File: src/rtl/addr_sweeper_pkg.sv
// addr_sweeper_pkg: shared mode type and synchronizer depth for the address sweeper.
package addr_sweeper_pkg;
    typedef enum logic {PAUSE = 1'b0, RUN = 1'b1} mode_t;
    localparam int SYNC_STAGES = 2;
endpackage

File: src/rtl/sync_rise.sv
// sync_rise: N-flop synchronizer followed by a rising-edge detect giving a one-cycle pulse.
module sync_rise #(
    parameter int N = 2
) (
    input  logic clock,
    input  logic reset_n,
    input  logic din_i,
    output logic rise_o
);
    logic [N-1:0] sync_q;
    logic         last_q;
    always_ff @(posedge clock) begin
        if (!reset_n) begin
            sync_q <= '0;
            last_q <= 1'b0;
        end else begin
            sync_q <= {sync_q[N-2:0], din_i};
            last_q <= sync_q[N-1];
        end
    end
    assign rise_o = sync_q[N-1] & ~last_q;
endmodule

File: src/rtl/addr_sweeper.sv
// addr_sweeper: steps a RAM read address on rises of a divided-clock tap (RUN) or a manual step (PAUSE),
// emitting single-cycle tick/wrap strobes on the system clock.
module addr_sweeper
    import addr_sweeper_pkg::*;
#(
    parameter int ADDR_W = 5,
    parameter int DEPTH  = 32
) (
    input  logic              clock,
    input  logic              reset_n,
    input  logic [31:0]       divided_clocks,
    input  logic [4:0]        sel,
    input  logic              run,
    input  logic              step,
    output logic [ADDR_W-1:0] addr,
    output logic              tick,
    output logic              wrap,
    output logic              mode
);
    localparam logic [ADDR_W-1:0] LAST = ADDR_W'(DEPTH - 1);
    mode_t             mode_q;
    logic              tap_q;
    logic [4:0]        sel_q;
    logic [ADDR_W-1:0] addr_q, addr_d;
    logic              tick_q, tick_d, wrap_q, wrap_d;
    logic              tap, tap_rise, step_rise, adv, at_last;
    sync_rise #(.N(SYNC_STAGES)) u_step (
        .clock  (clock),
        .reset_n(reset_n),
        .din_i  (step),
        .rise_o (step_rise)
    );
    // a tap change masks the rise check so switching rates never fakes an edge
    assign tap      = divided_clocks[sel];
    assign tap_rise = tap & ~tap_q & (sel == sel_q);
    assign adv      = (mode_q == RUN) ? tap_rise : step_rise;
    assign at_last  = addr_q == LAST;
    always_comb begin
        addr_d = adv ? (at_last ? '0 : addr_q + 1'b1) : addr_q;
        tick_d = adv;
        wrap_d = adv & at_last;
    end
    always_ff @(posedge clock) begin
        if (!reset_n) begin
            mode_q <= PAUSE;
            tap_q  <= 1'b0;
            sel_q  <= '0;
            addr_q <= '0;
            tick_q <= 1'b0;
            wrap_q <= 1'b0;
        end else begin
            mode_q <= mode_t'(run);
            tap_q  <= tap;
            sel_q  <= sel;
            addr_q <= addr_d;
            tick_q <= tick_d;
            wrap_q <= wrap_d;
        end
    end
    assign addr = addr_q;
    assign tick = tick_q;
    assign wrap = wrap_q;
    assign mode = mode_q;
endmodule

File: config.mk
export PLATFORM = ihp-sg13g2
export DESIGN_NAME = addr_sweeper
export DESIGN_NICKNAME = d
export VERILOG_FILES = /design/src/rtl/addr_sweeper_pkg.sv /design/src/rtl/sync_rise.sv /design/src/rtl/addr_sweeper.sv
export SDC_FILE = /design/constraint.sdc
export NUM_CORES = 1
export LEC_CHECK = 0
export ABC_CLOCK_PERIOD_IN_PS = 2000
export BUFFER_PORTS_ARGS = -buffer_cell sg13g2_buf_2
export CAP_MARGIN = 10
export CORE_MARGIN = 20
export CORE_UTILIZATION = 45
export DETAILED_ROUTE_END_ITERATION = 10
export GPL_TIMING_DRIVEN = 0
export PLACE_DENSITY = 0.73
export SLEW_MARGIN = 20
export SYNTH_ARGS = -nofsm -noshare
export SYNTH_HDL_FRONTEND = slang
export SYNTH_SLANG_ARGS = --single-unit
File: constraint.sdc
create_clock -name clock -period 2 [get_ports clock]
set_clock_uncertainty 0.2 [all_clocks]
set_input_delay 0.4 -clock clock [delete_from_list [all_inputs] [get_ports clock]]
set_output_delay 0.4 -clock clock [all_outputs]
set_load 0.03 [all_outputs]
==> summary.md, run 1 <==
| Metric | Value |
|---|---|
| Routed Metal4 length | `about 110 um` |
| Post-synth cell types | `25` |
| Clk Latency, worst-skew pair | `0.19 ns` |
| Tap cells | `0` |
| Share of Yosys cell area claimed by the top area cell type | `around two fifths` |
| Drt first pass iters | `4` |
| Status | `complete, no violations` |
| Vias | `1043` |
| Post-CTS Hold Buffers | `0` |
| Yosys warning total | `1` |
| Initial cell density of the core | `47.9%` |
| LEAKAGE | `0.111 uW` |
| Max Cap Violations | `0` |
| Fmax | `about 530 MHz` |
| GPL Wtd Cong | `between 0.5 and 0.6` |
| CTS Root Cell | `buf_2` |
| Setup repair after global routing missed its margin | `no` |
| Syn Std Cell Area | `2070 um^2` |
| Worst slew pin tran | `between 0.4 and 0.5 ns` |
| Die Footprint | `11600 um^2` |
| DRT Wirelength | `4600 um` |
| CTS tree | `done` |
| Detailed-placement wirelength estimate | `3870 um` |
| Total negative slack | `0 ns` |
| Yosys top cell by area | `dfrbpq_1` |
| Worst-path clk slew | `0.06 ns` |
| CP Max Fanout | `8` |
| WL per Instance | `22.9 um` |
| Most common cell after layout, fill and taps aside | `buf_2` |
| CTS Sinks | `17` |
| Footprint of the multi-input gates | `1130 um^2` |
| Leading post-synthesis cells by cell area | `dfrbpq_1 (40%), mux2_1 (17%), nor2_1 (6.7%)` |
| Slew Limit Headroom | `approximately 83%` |
| Fill cell count | `240` |
| Non-filler cells, final | `201` |
| Sequential cell area | `833 um^2` |
| Inst Count DP | `approximately 190` |
| Layout cell share with drive strength beyond 1 | `~30%` |
| Crit path time final | `~1.9 ns` |
| Final ANT Viol Nets | `0` |
| Chip Height | `roughly 110 um` |
| DRT iter0 DRCs | `between 60 and 70` |
| Syn Area/Cell | `approximately 17 um^2` |
| First-pass GRT wire length | `7320 um` |
| Max-slew violations | `0` |
| Nets | `around 240` |
| P&R area growth vs syn | `32.5%` |
| Critical Path End Type | `register` |
| Routed wl Metal3 | `1710 um` |
| Antenna Cells | `0` |
| Final Hold Fails | `0` |
| Die W | `around 110 um` |
| Post-DR vias/cell | `5.19` |
| Final worst path period share | `~94%` |
| CP required | `1.87 ns` |
| Critical path type | `input port to register` |
| Initial antenna violation count | `0` |
| Tot Pwr | `~730 uW` |
| # rows | `17` |
| Hold WC Path Type | `register to register` |
| Final setup fails | `0` |
| Syn Inst Count | `around 120` |
| Core ar. | `4320 um^2` |
| DRT Metal2 WL | `2780 um` |
| Vias in the first global route | `1121` |
| Clk buf depth | `2` |
| Most frequent cells in the layout | `buf_2 (54), nor2_1 (19), mux2_1 (19), dfrbpq_1 (17), tiehi (17)` |
| Total CTS buffers | `5` |
| H-tree Lvls | `2` |
| Arr. time, crit path | `1.75 ns` |
| Peak supply drop | `2500 uV` |
| Max-fanout violation count | `0` |
| Total track usage | `6.08%` |
| #FFs+latches synth | `17` |
| IO buf count | `47` |
| DRC viols | `0` |
| Cell area power density | `266 nW/um^2` |
| IO Pins | `49` |
| CP startpoint kind | `input port` |
| Post-synthesis sequential area ratio | `40.2%` |
| Largest net degree at the start of global routing | `9` |
| Global route overflow | `0` |
[power breakdown]
| part | total, uW | internal, uW | switching (uW) |
|---|---|---|---|
| clock | 131 | 54.1 | 77.0 |
| sequential | 479 | 473 | 5.73 |
| combinational | 120 | 65.3 | 55.1 |
| total | 731 | 593 | 138 |
[stage by stage]
step / cell area (um^2) / hold slack [ns] / util, % / setup WS, ns
after global placement: 2610 / 0.0513 / 60.5 / 0.178
after global routing: 2740 / 0.0706 / 63.5 / 0.0362
after detailed placement: 2650 / 0.0553 / 61.3 / -0.340
final: 2740 / 0.0596 / 63.5 / 0.118
after CTS: 2740 / 0.0629 / 63.5 / 0.0224
after floorplan: 2190 / 0.0490 / - / 0.360
[critical path, stage by stage]
cell	delay, ns
buf_16	0.05
buf_2	0.15
buf_16	0.11
buf_2	0.14
mux2_1	0.19
o21ai_1	0.12
nor4_2	0.08
or4_1	0.20
a21oi_1	0.13
mux2_1	0.18
[cells by family after synthesis]
| family | count (synthesis) | synth area share [%] |
|---|---|---|
| AND/OR/NAND/NOR | 63 | 28.3 |
| flip-flops | 17 | 40.2 |
| XOR/XNOR | 5 | 3.51 |
| multiplexers | 19 | 16.7 |
| other | 1 | 0.351 |
| buffers and inverters | 8 | 6.05 |
| AO/OA/AOI/OAI | 11 | 4.91 |
[timing repair]
action | CTS | global route
setup buffers | 1 | 0
setup endpoints to repair | 5 | 4
gates cloned | 0 | 0
pin swaps | 1 | 0
resized for setup | 3 | 1
[path summary, 6_finish.rpt]
| path | startpoint | depth (start not counted) | slack (ns) | end |
|---|---|---|---|---|
| worst min-delay path | u_step.sync_q[0] | 1 | 0.06 | u_step.sync_q[1] |
| worst min register to register | u_step.sync_q[0] | 1 | 0.06 | u_step.sync_q[1] |
| worst max-delay path | sel[0] | 10 | 0.12 | addr[0] |
| worst max register to register | sel_q[1] | 6 | 0.44 | addr[3] |
[registers in the layout (all words and copies together) (netlist names)]
name,flops
addr,5
tick,1
sel_q,5
mode,1
wrap,1
tap_q,1
u_step.sync_q,2
u_step.last_q,1
[cell usage after synthesis, drive strengths merged]
library cell and instances:
mux2 19, nor2 19, dfrbpq 17, and2 13, o21ai 8, nor4 6, inv 5, nand2 4
nand3 4, nor3 4, xnor2 4, buf 3, nand4 3, nor2b 3, a21oi 2, and3 2
nand2b 2, a22oi 1, and4 1, or2 1, or4 1, tiehi 1, xor2 1
[per-layer routing]
layer	global-route usage (%)	vias to the layer above	share of wire [%]
Metal1	-	581	-
Metal3	8.03	30	37
Metal4	0	0	2.3
Metal2	17.5	432	60
Metal5	0	-	0
[layout make-up]
| type | count | share of cell area, % |
|---|---|---|
| Multi-Input combinational cell | 98 | 41.1 |
| Sequential cell | 17 | 30.4 |
| Clock inverter | 3 | 0.595 |
| Clock buffer | 5 | 1.65 |
| Tie cell | 17 | 4.50 |
| Inverter | 5 | 0.992 |
| Timing Repair Buffer | 53 | 17.3 |
| Buffer | 3 | 3.57 |
No activity file was read; power rests on OpenSTA's default activity.
==> run 2, diff against run 1 <==
--- a/config.mk
+++ b/config.mk
@@ -5,7 +5,7 @@
 export SDC_FILE = /design/constraint.sdc
 export NUM_CORES = 1
 export LEC_CHECK = 0
-export ABC_CLOCK_PERIOD_IN_PS = 2000
+export ABC_CLOCK_PERIOD_IN_PS = 2150
 export BUFFER_PORTS_ARGS = -buffer_cell sg13g2_buf_2
 export CAP_MARGIN = 10
 export CORE_MARGIN = 20
==> constraint.sdc (replaced) <==
create_clock -name clock -period 2.15 [get_ports clock]
set_clock_uncertainty 0.2 [all_clocks]
set_input_delay 0.43 -clock clock [delete_from_list [all_inputs] [get_ports clock]]
set_output_delay 0.43 -clock clock [all_outputs]
set_load 0.03 [all_outputs]
==> run 2 against run 1 <==
Against the previous run:
- sequential share of layout area increased by 0.22 points
- highest routed layer unchanged
- routed wire length decreased by 0.76%
- global-route usage about the same
- combinational power decreased by 8%
==> summary.md, run 2 (synthesis results as in run 1) <==
| Metric | Value |
|---|---|
| CP startpoint kind | `input port` |
| IO buf count | `47` |
| Max-fanout violation count | `0` |
| GPL Wtd Cong | `around 0.53` |
| Detailed-placement wirelength estimate | `3870 um` |
| Cell area power density | `between 200 and 250 nW/um^2` |
| LEAKAGE | `0.113 uW` |
| Max Cap Violations | `0` |
| Critical path type | `input port to register` |
| Layout cell share with drive strength beyond 1 | `29.0%` |
| H-tree Lvls | `2` |
| Critical Path End Type | `register` |
| CTS Sinks | `17` |
| Worst-path clk slew | `around 0.06 ns` |
| RR Startpoint | `sel_q[1]` |
| Worst slew pin tran | `0.426 ns` |
| Routed Metal4 length | `approximately 60 um` |
| Crit path time final | `2.07 ns` |
| Placed cell area | `2650 um^2` |
| Global route overflow | `0` |
| Vias | `approximately 1000` |
| Fill cell count | `240` |
| Routed wl Metal3 | `1710 um` |
| Final core occ | `63.1%` |
| Non-filler cells, final | `200` |
| WL per Instance | `22.8 um` |
| Hold WC Path Type | `register to register` |
| Inst Count DP | `192` |
| Final Hold Fails | `0` |
| CTS Root Cell | `buf_2` |
| P&R area growth vs syn | `31.6%` |
| Die Footprint | `11600 um^2` |
| CTS tree | `done` |
| Critical Path End | `addr[3]` |
| Drt first pass iters | `4` |
| Status | `complete, no violations` |
| Max-slew violations | `0` |
| Antenna Cells | `0` |
| CP required | `2.02 ns` |
| Die W | `about 110 um` |
| Largest net degree at the start of global routing | `9` |
| Final ANT Viol Nets | `0` |
| Tap cells | `0` |
| R2r setup slk | `0.57 ns` |
| Arr. time, crit path | `approximately 1.9 ns` |
| Reg2reg path depth | `6` |
| Final setup fails | `0` |
| Final instance area | `2720 um^2` |
| Reg-to-reg endpoint | `addr[3]` |
| Nets | `between 200 and 250` |
| Final worst path period share | `96.4%` |
| IO Pins | `49` |
| Peak supply drop | `2210 uV` |
| CP Max Fanout | `8` |
| Total CTS buffers | `5` |
| Post-DR vias/cell | `5.23` |
| Post-CTS Hold Buffers | `0` |
| DRT Metal2 WL | `2790 um` |
| Hold Slack | `0.0616 ns` |
| First-pass GRT wire length | `7310 um` |
| Setup repair after global routing missed its margin | `no` |
| Most frequent cells in the layout | `buf_2 (53), nor2_1 (19), mux2_1 (19), dfrbpq_1 (17), tiehi (17)` |
| Initial antenna violation count | `0` |
| DRT iter0 DRCs | `64` |
| Vias in the first global route | `1115` |
| Worst Setup SP | `sel[0]` |
| Chip Height | `108 um` |
| # rows | `17` |
| Clk Latency, worst-skew pair | `0.19 ns` |
| DRC viols | `0` |
| Fmax | `approximately 480 MHz` |
| DRT Wirelength | `4560 um` |
| Core ar. | `4320 um^2` |
| Initial cell density of the core | `47.9%` |
| Most common cell after layout, fill and taps aside | `buf_2` |
| Slew Limit Headroom | `83.0%` |
| Total track usage | `6.05%` |
| Clk buf depth | `2` |
[run 2: cell types whose count changed in the layout (fill, tap and decap cells not counted), sizes merged]
cell	before	now
buf	61	60
[run 2: worst max-delay path, cell delays in order]
cell     delay, ns
buf_16        0.05
buf_2         0.15
buf_16        0.11
buf_1         0.20
mux2_1        0.16
nor2_1        0.04
nor4_1        0.28
nor4_2        0.15
o21ai_1       0.18
mux2_1        0.19
[run 2: how the worst min path moves through the flow]
stage	startpoint	endpoint	slack, ns	depth (start not counted)
3_3_place_gp	u_step.sync_q[0]	u_step.sync_q[1]	0.05	1
2_1_floorplan	u_step.sync_q[0]	u_step.sync_q[1]	0.05	1
6_report	u_step.sync_q[0]	u_step.sync_q[1]	0.06	1
5_1_grt	u_step.sync_q[0]	u_step.sync_q[1]	0.07	1
3_5_place_dp	u_step.sync_q[0]	u_step.sync_q[1]	0.06	1
4_1_cts	u_step.sync_q[0]	u_step.sync_q[1]	0.06	1
[run 2: power breakdown]
part           switching (uW)  internal, uW
clock                    70.8          50.3
sequential               5.08           440
combinational            50.6          59.6
[run 2: per-stage QoR]
step / setup TNS, ns / power (uW) / setup slack (ns)
floorplan: 0 / 517 / 0.480
global placement: 0 / 555 / 0.298
detailed placement: -1.02 / 561 / -0.220
CTS: 0 / 681 / 0.109
global route: 0 / 706 / 0.00642
finish: 0 / 677 / 0.0783
[run 2: layer usage]
layer	track usage (%)	vias up	part of all wire [%]
Metal4	0	0	1.3
Metal5	0	-	0
Metal2	17.5	443	61
Metal1	-	579	-
Metal3	8.00	23	37
[run 2: area by class of cell]
class	instances	area, um^2	share of cell area [%]
repair buffers	52	464	17.1
plain buffers	3	98.0	3.60
flip-flops and latches	17	833	30.6
multi-input cells	98	1120	41.0
inverters	5	27.2	0.999
clock buffers	5	45.4	1.67
clock inverters	3	16.3	0.600
tie cells	17	123	4.53
[run 2: what timing repair did]
item | CTS | global route
setup buffers | 0 | 0
endpoints found under the setup margin | 2 | 0
gates resized for setup | 2 | 0
==> run 3, diff against run 2 <==
--- a/config.mk
+++ b/config.mk
@@ -12,7 +12,7 @@
 export CORE_UTILIZATION = 45
 export DETAILED_ROUTE_END_ITERATION = 10
 export GPL_TIMING_DRIVEN = 0
-export PLACE_DENSITY = 0.73
+export PLACE_DENSITY = 0.84
 export SLEW_MARGIN = 20
 export SYNTH_ARGS = -nofsm -noshare
 export SYNTH_HDL_FRONTEND = slang
==> run 3 against run 2 <==
Against the previous run:
- sequential share of layout area increased by 0.12 points
- maximum frequency grew 1.4%
- non-clock buffer count did not move
- critical endpoint unchanged
- design area decreased by 0.40%
- final cell count unchanged
- register-to-register slack gained 0.04 ns
- critical path type unchanged
- sequential power is essentially flat
==> summary.md, run 3 (synthesis results as in run 1) <==
| Metric | Value |
|---|---|
| CP Max Fanout | `8` |
| Tot Pwr | `675 uW` |
| Drt first pass iters | `4` |
| Final core occ | `62.8%` |
| Max Cap Violations | `0` |
| Worst slack at placement | `-0.214 ns` |
| Initial antenna violation count | `0` |
| Die W | `108 um` |
| Antenna Cells | `0` |
| Max-fanout violation count | `0` |
| Max-slew violations | `0` |
| # rows | `17` |
| Setup Buffers After CTS | `0` |
| GPL Wtd Cong | `0.556` |
| Total negative slack | `0 ns` |
| Reg2reg path depth | `6` |
| Clk buf depth | `2` |
| Cell area power density | `about 250 nW/um^2` |
| CTS Root Cell | `buf_2` |
| IO Pins | `~50` |
| WL per Instance | `23.3 um` |
| CP startpoint kind | `input port` |
| Final setup fails | `0` |
| Global route overflow | `0` |
| Vias | `between 1000 and 1500` |
| Critical path type | `input port to register` |
| Fmax | `490 MHz` |
| DRT iter0 DRCs | `41` |
| Die Footprint | `about 12000 um^2` |
| Hold WC Path Type | `register to register` |
| Post-DR vias/cell | `about 5.3` |
| DRT Wirelength | `~4700 um` |
| DRC viols | `0` |
| Non-filler cells, final | `200` |
| Total CTS buffers | `5` |
| Chip Height | `108 um` |
| First-pass GRT wire length | `7450 um` |
| Crit path time final | `2.04 ns` |
| Core ar. | `4320 um^2` |
| Setup WS post-layout | `approximately 0.11 ns` |
| Nets | `240` |
| Layout cell share with drive strength beyond 1 | `28.5%` |
| Most frequent cells in the layout | `buf_2 (53), nor2_1 (19), mux2_1 (19), dfrbpq_1 (17), tiehi (17)` |
| CTS tree | `done` |
| P&R area growth vs syn | `31.0%` |
| Total track usage | `6.15%` |
| Worst-path clk slew | `0.05 ns` |
| Final worst path period share | `between 90% and 100%` |
| Status | `complete, no violations` |
| Setup repair after global routing missed its margin | `no` |
| IO buf count | `between 40 and 50` |
| Largest net degree at the start of global routing | `9` |
| Vias in the first global route | `1114` |
| Clk Latency, worst-skew pair | `around 0.18 ns` |
| Post-CTS Hold Buffers | `0` |
| Critical Path End Type | `register` |
| LEAKAGE | `0.117 uW` |
| Slew Limit Headroom | `82.3%` |
| Detailed-placement wirelength estimate | `4000 um` |
| Most common cell after layout, fill and taps aside | `buf_2` |
| Worst slew pin tran | `0.444 ns` |
| Final Hold Fails | `0` |
| Fill cell count | `225` |
| Inst Count DP | `192` |
| Tap cells | `0` |
| Initial cell density of the core | `47.9%` |
| Peak supply drop | `1820 uV` |
| CTS Sinks | `17` |
| CP required | `roughly 2.0 ns` |
| Final ANT Viol Nets | `0` |
| H-tree Lvls | `2` |
| Hold depth | `1` |
| Arr. time, crit path | `1.91 ns` |
[run 3: changes by cell type in the layout (fill, tap and decap cells not counted)]
cell / before / now
nor4_2: 3 / 2
nor4_1: 3 / 4
[run 3: worst paths after layout]
path | startpoint | to | slack (ns)
max | sel[0] | addr[3] | 0.11
min | u_step.sync_q[0] | u_step.sync_q[1] | 0.07
max reg2reg | sel_q[1] | addr[3] | 0.61
min reg2reg | u_step.sync_q[0] | u_step.sync_q[1] | 0.07
[run 3: critical path, cell delays in order]
cell and delay, ns:
buf_16 0.05, buf_2 0.15, buf_16 0.11, buf_1 0.20
mux2_1 0.16, nor2_1 0.04, nor4_1 0.27, nor4_2 0.15
o21ai_1 0.16, mux2_1 0.19
[run 3: layout make-up]
type                            instances  area [um^2]  share of cell area [%]
Sequential cell                        17          833                    30.7
Buffer                                  3         98.0                    3.61
Tie cell                               17          123                    4.55
Timing Repair Buffer                   52          464                    17.1
Multi-Input combinational cell         98         1100                    40.7
Clock buffer                            5         45.4                    1.67
Inverter                                5         27.2                    1.00
Clock inverter                          3         16.3                   0.602
[run 3: timing repair]
| item | CTS | global route |
|---|---|---|
| setup endpoints to repair | 1 | 0 |
| endpoints found under the hold margin | 0 | 0 |
| gates resized for setup | 1 | 0 |
[run 3: routing by layer]
metal / vias up / routed length, um / GRT usage (%)
Metal5: - / 0 / 0
Metal1: 578 / - / -
Metal3: 29 / 1750 / 8.23
Metal4: 0 / 150 / 0
Metal2: 450 / 2750 / 17.6
[run 3: per-stage QoR]
stage / hold WS, ns / instance area, um^2
global route: 0.0829 / 2710
detailed placement: 0.0599 / 2650
global placement: 0.0506 / 2610
floorplan: 0.0490 / 2190
finish: 0.0694 / 2710
CTS: 0.0743 / 2710
[run 3: power by group]
| part | total [uW] | internal, uW | switching (uW) |
|---|---|---|---|
| combinational | 110 | 59.5 | 50.7 |
| sequential | 445 | 440 | 4.83 |
| clock | 120 | 50.3 | 69.7 |
| total | 675 | 550 | 125 |
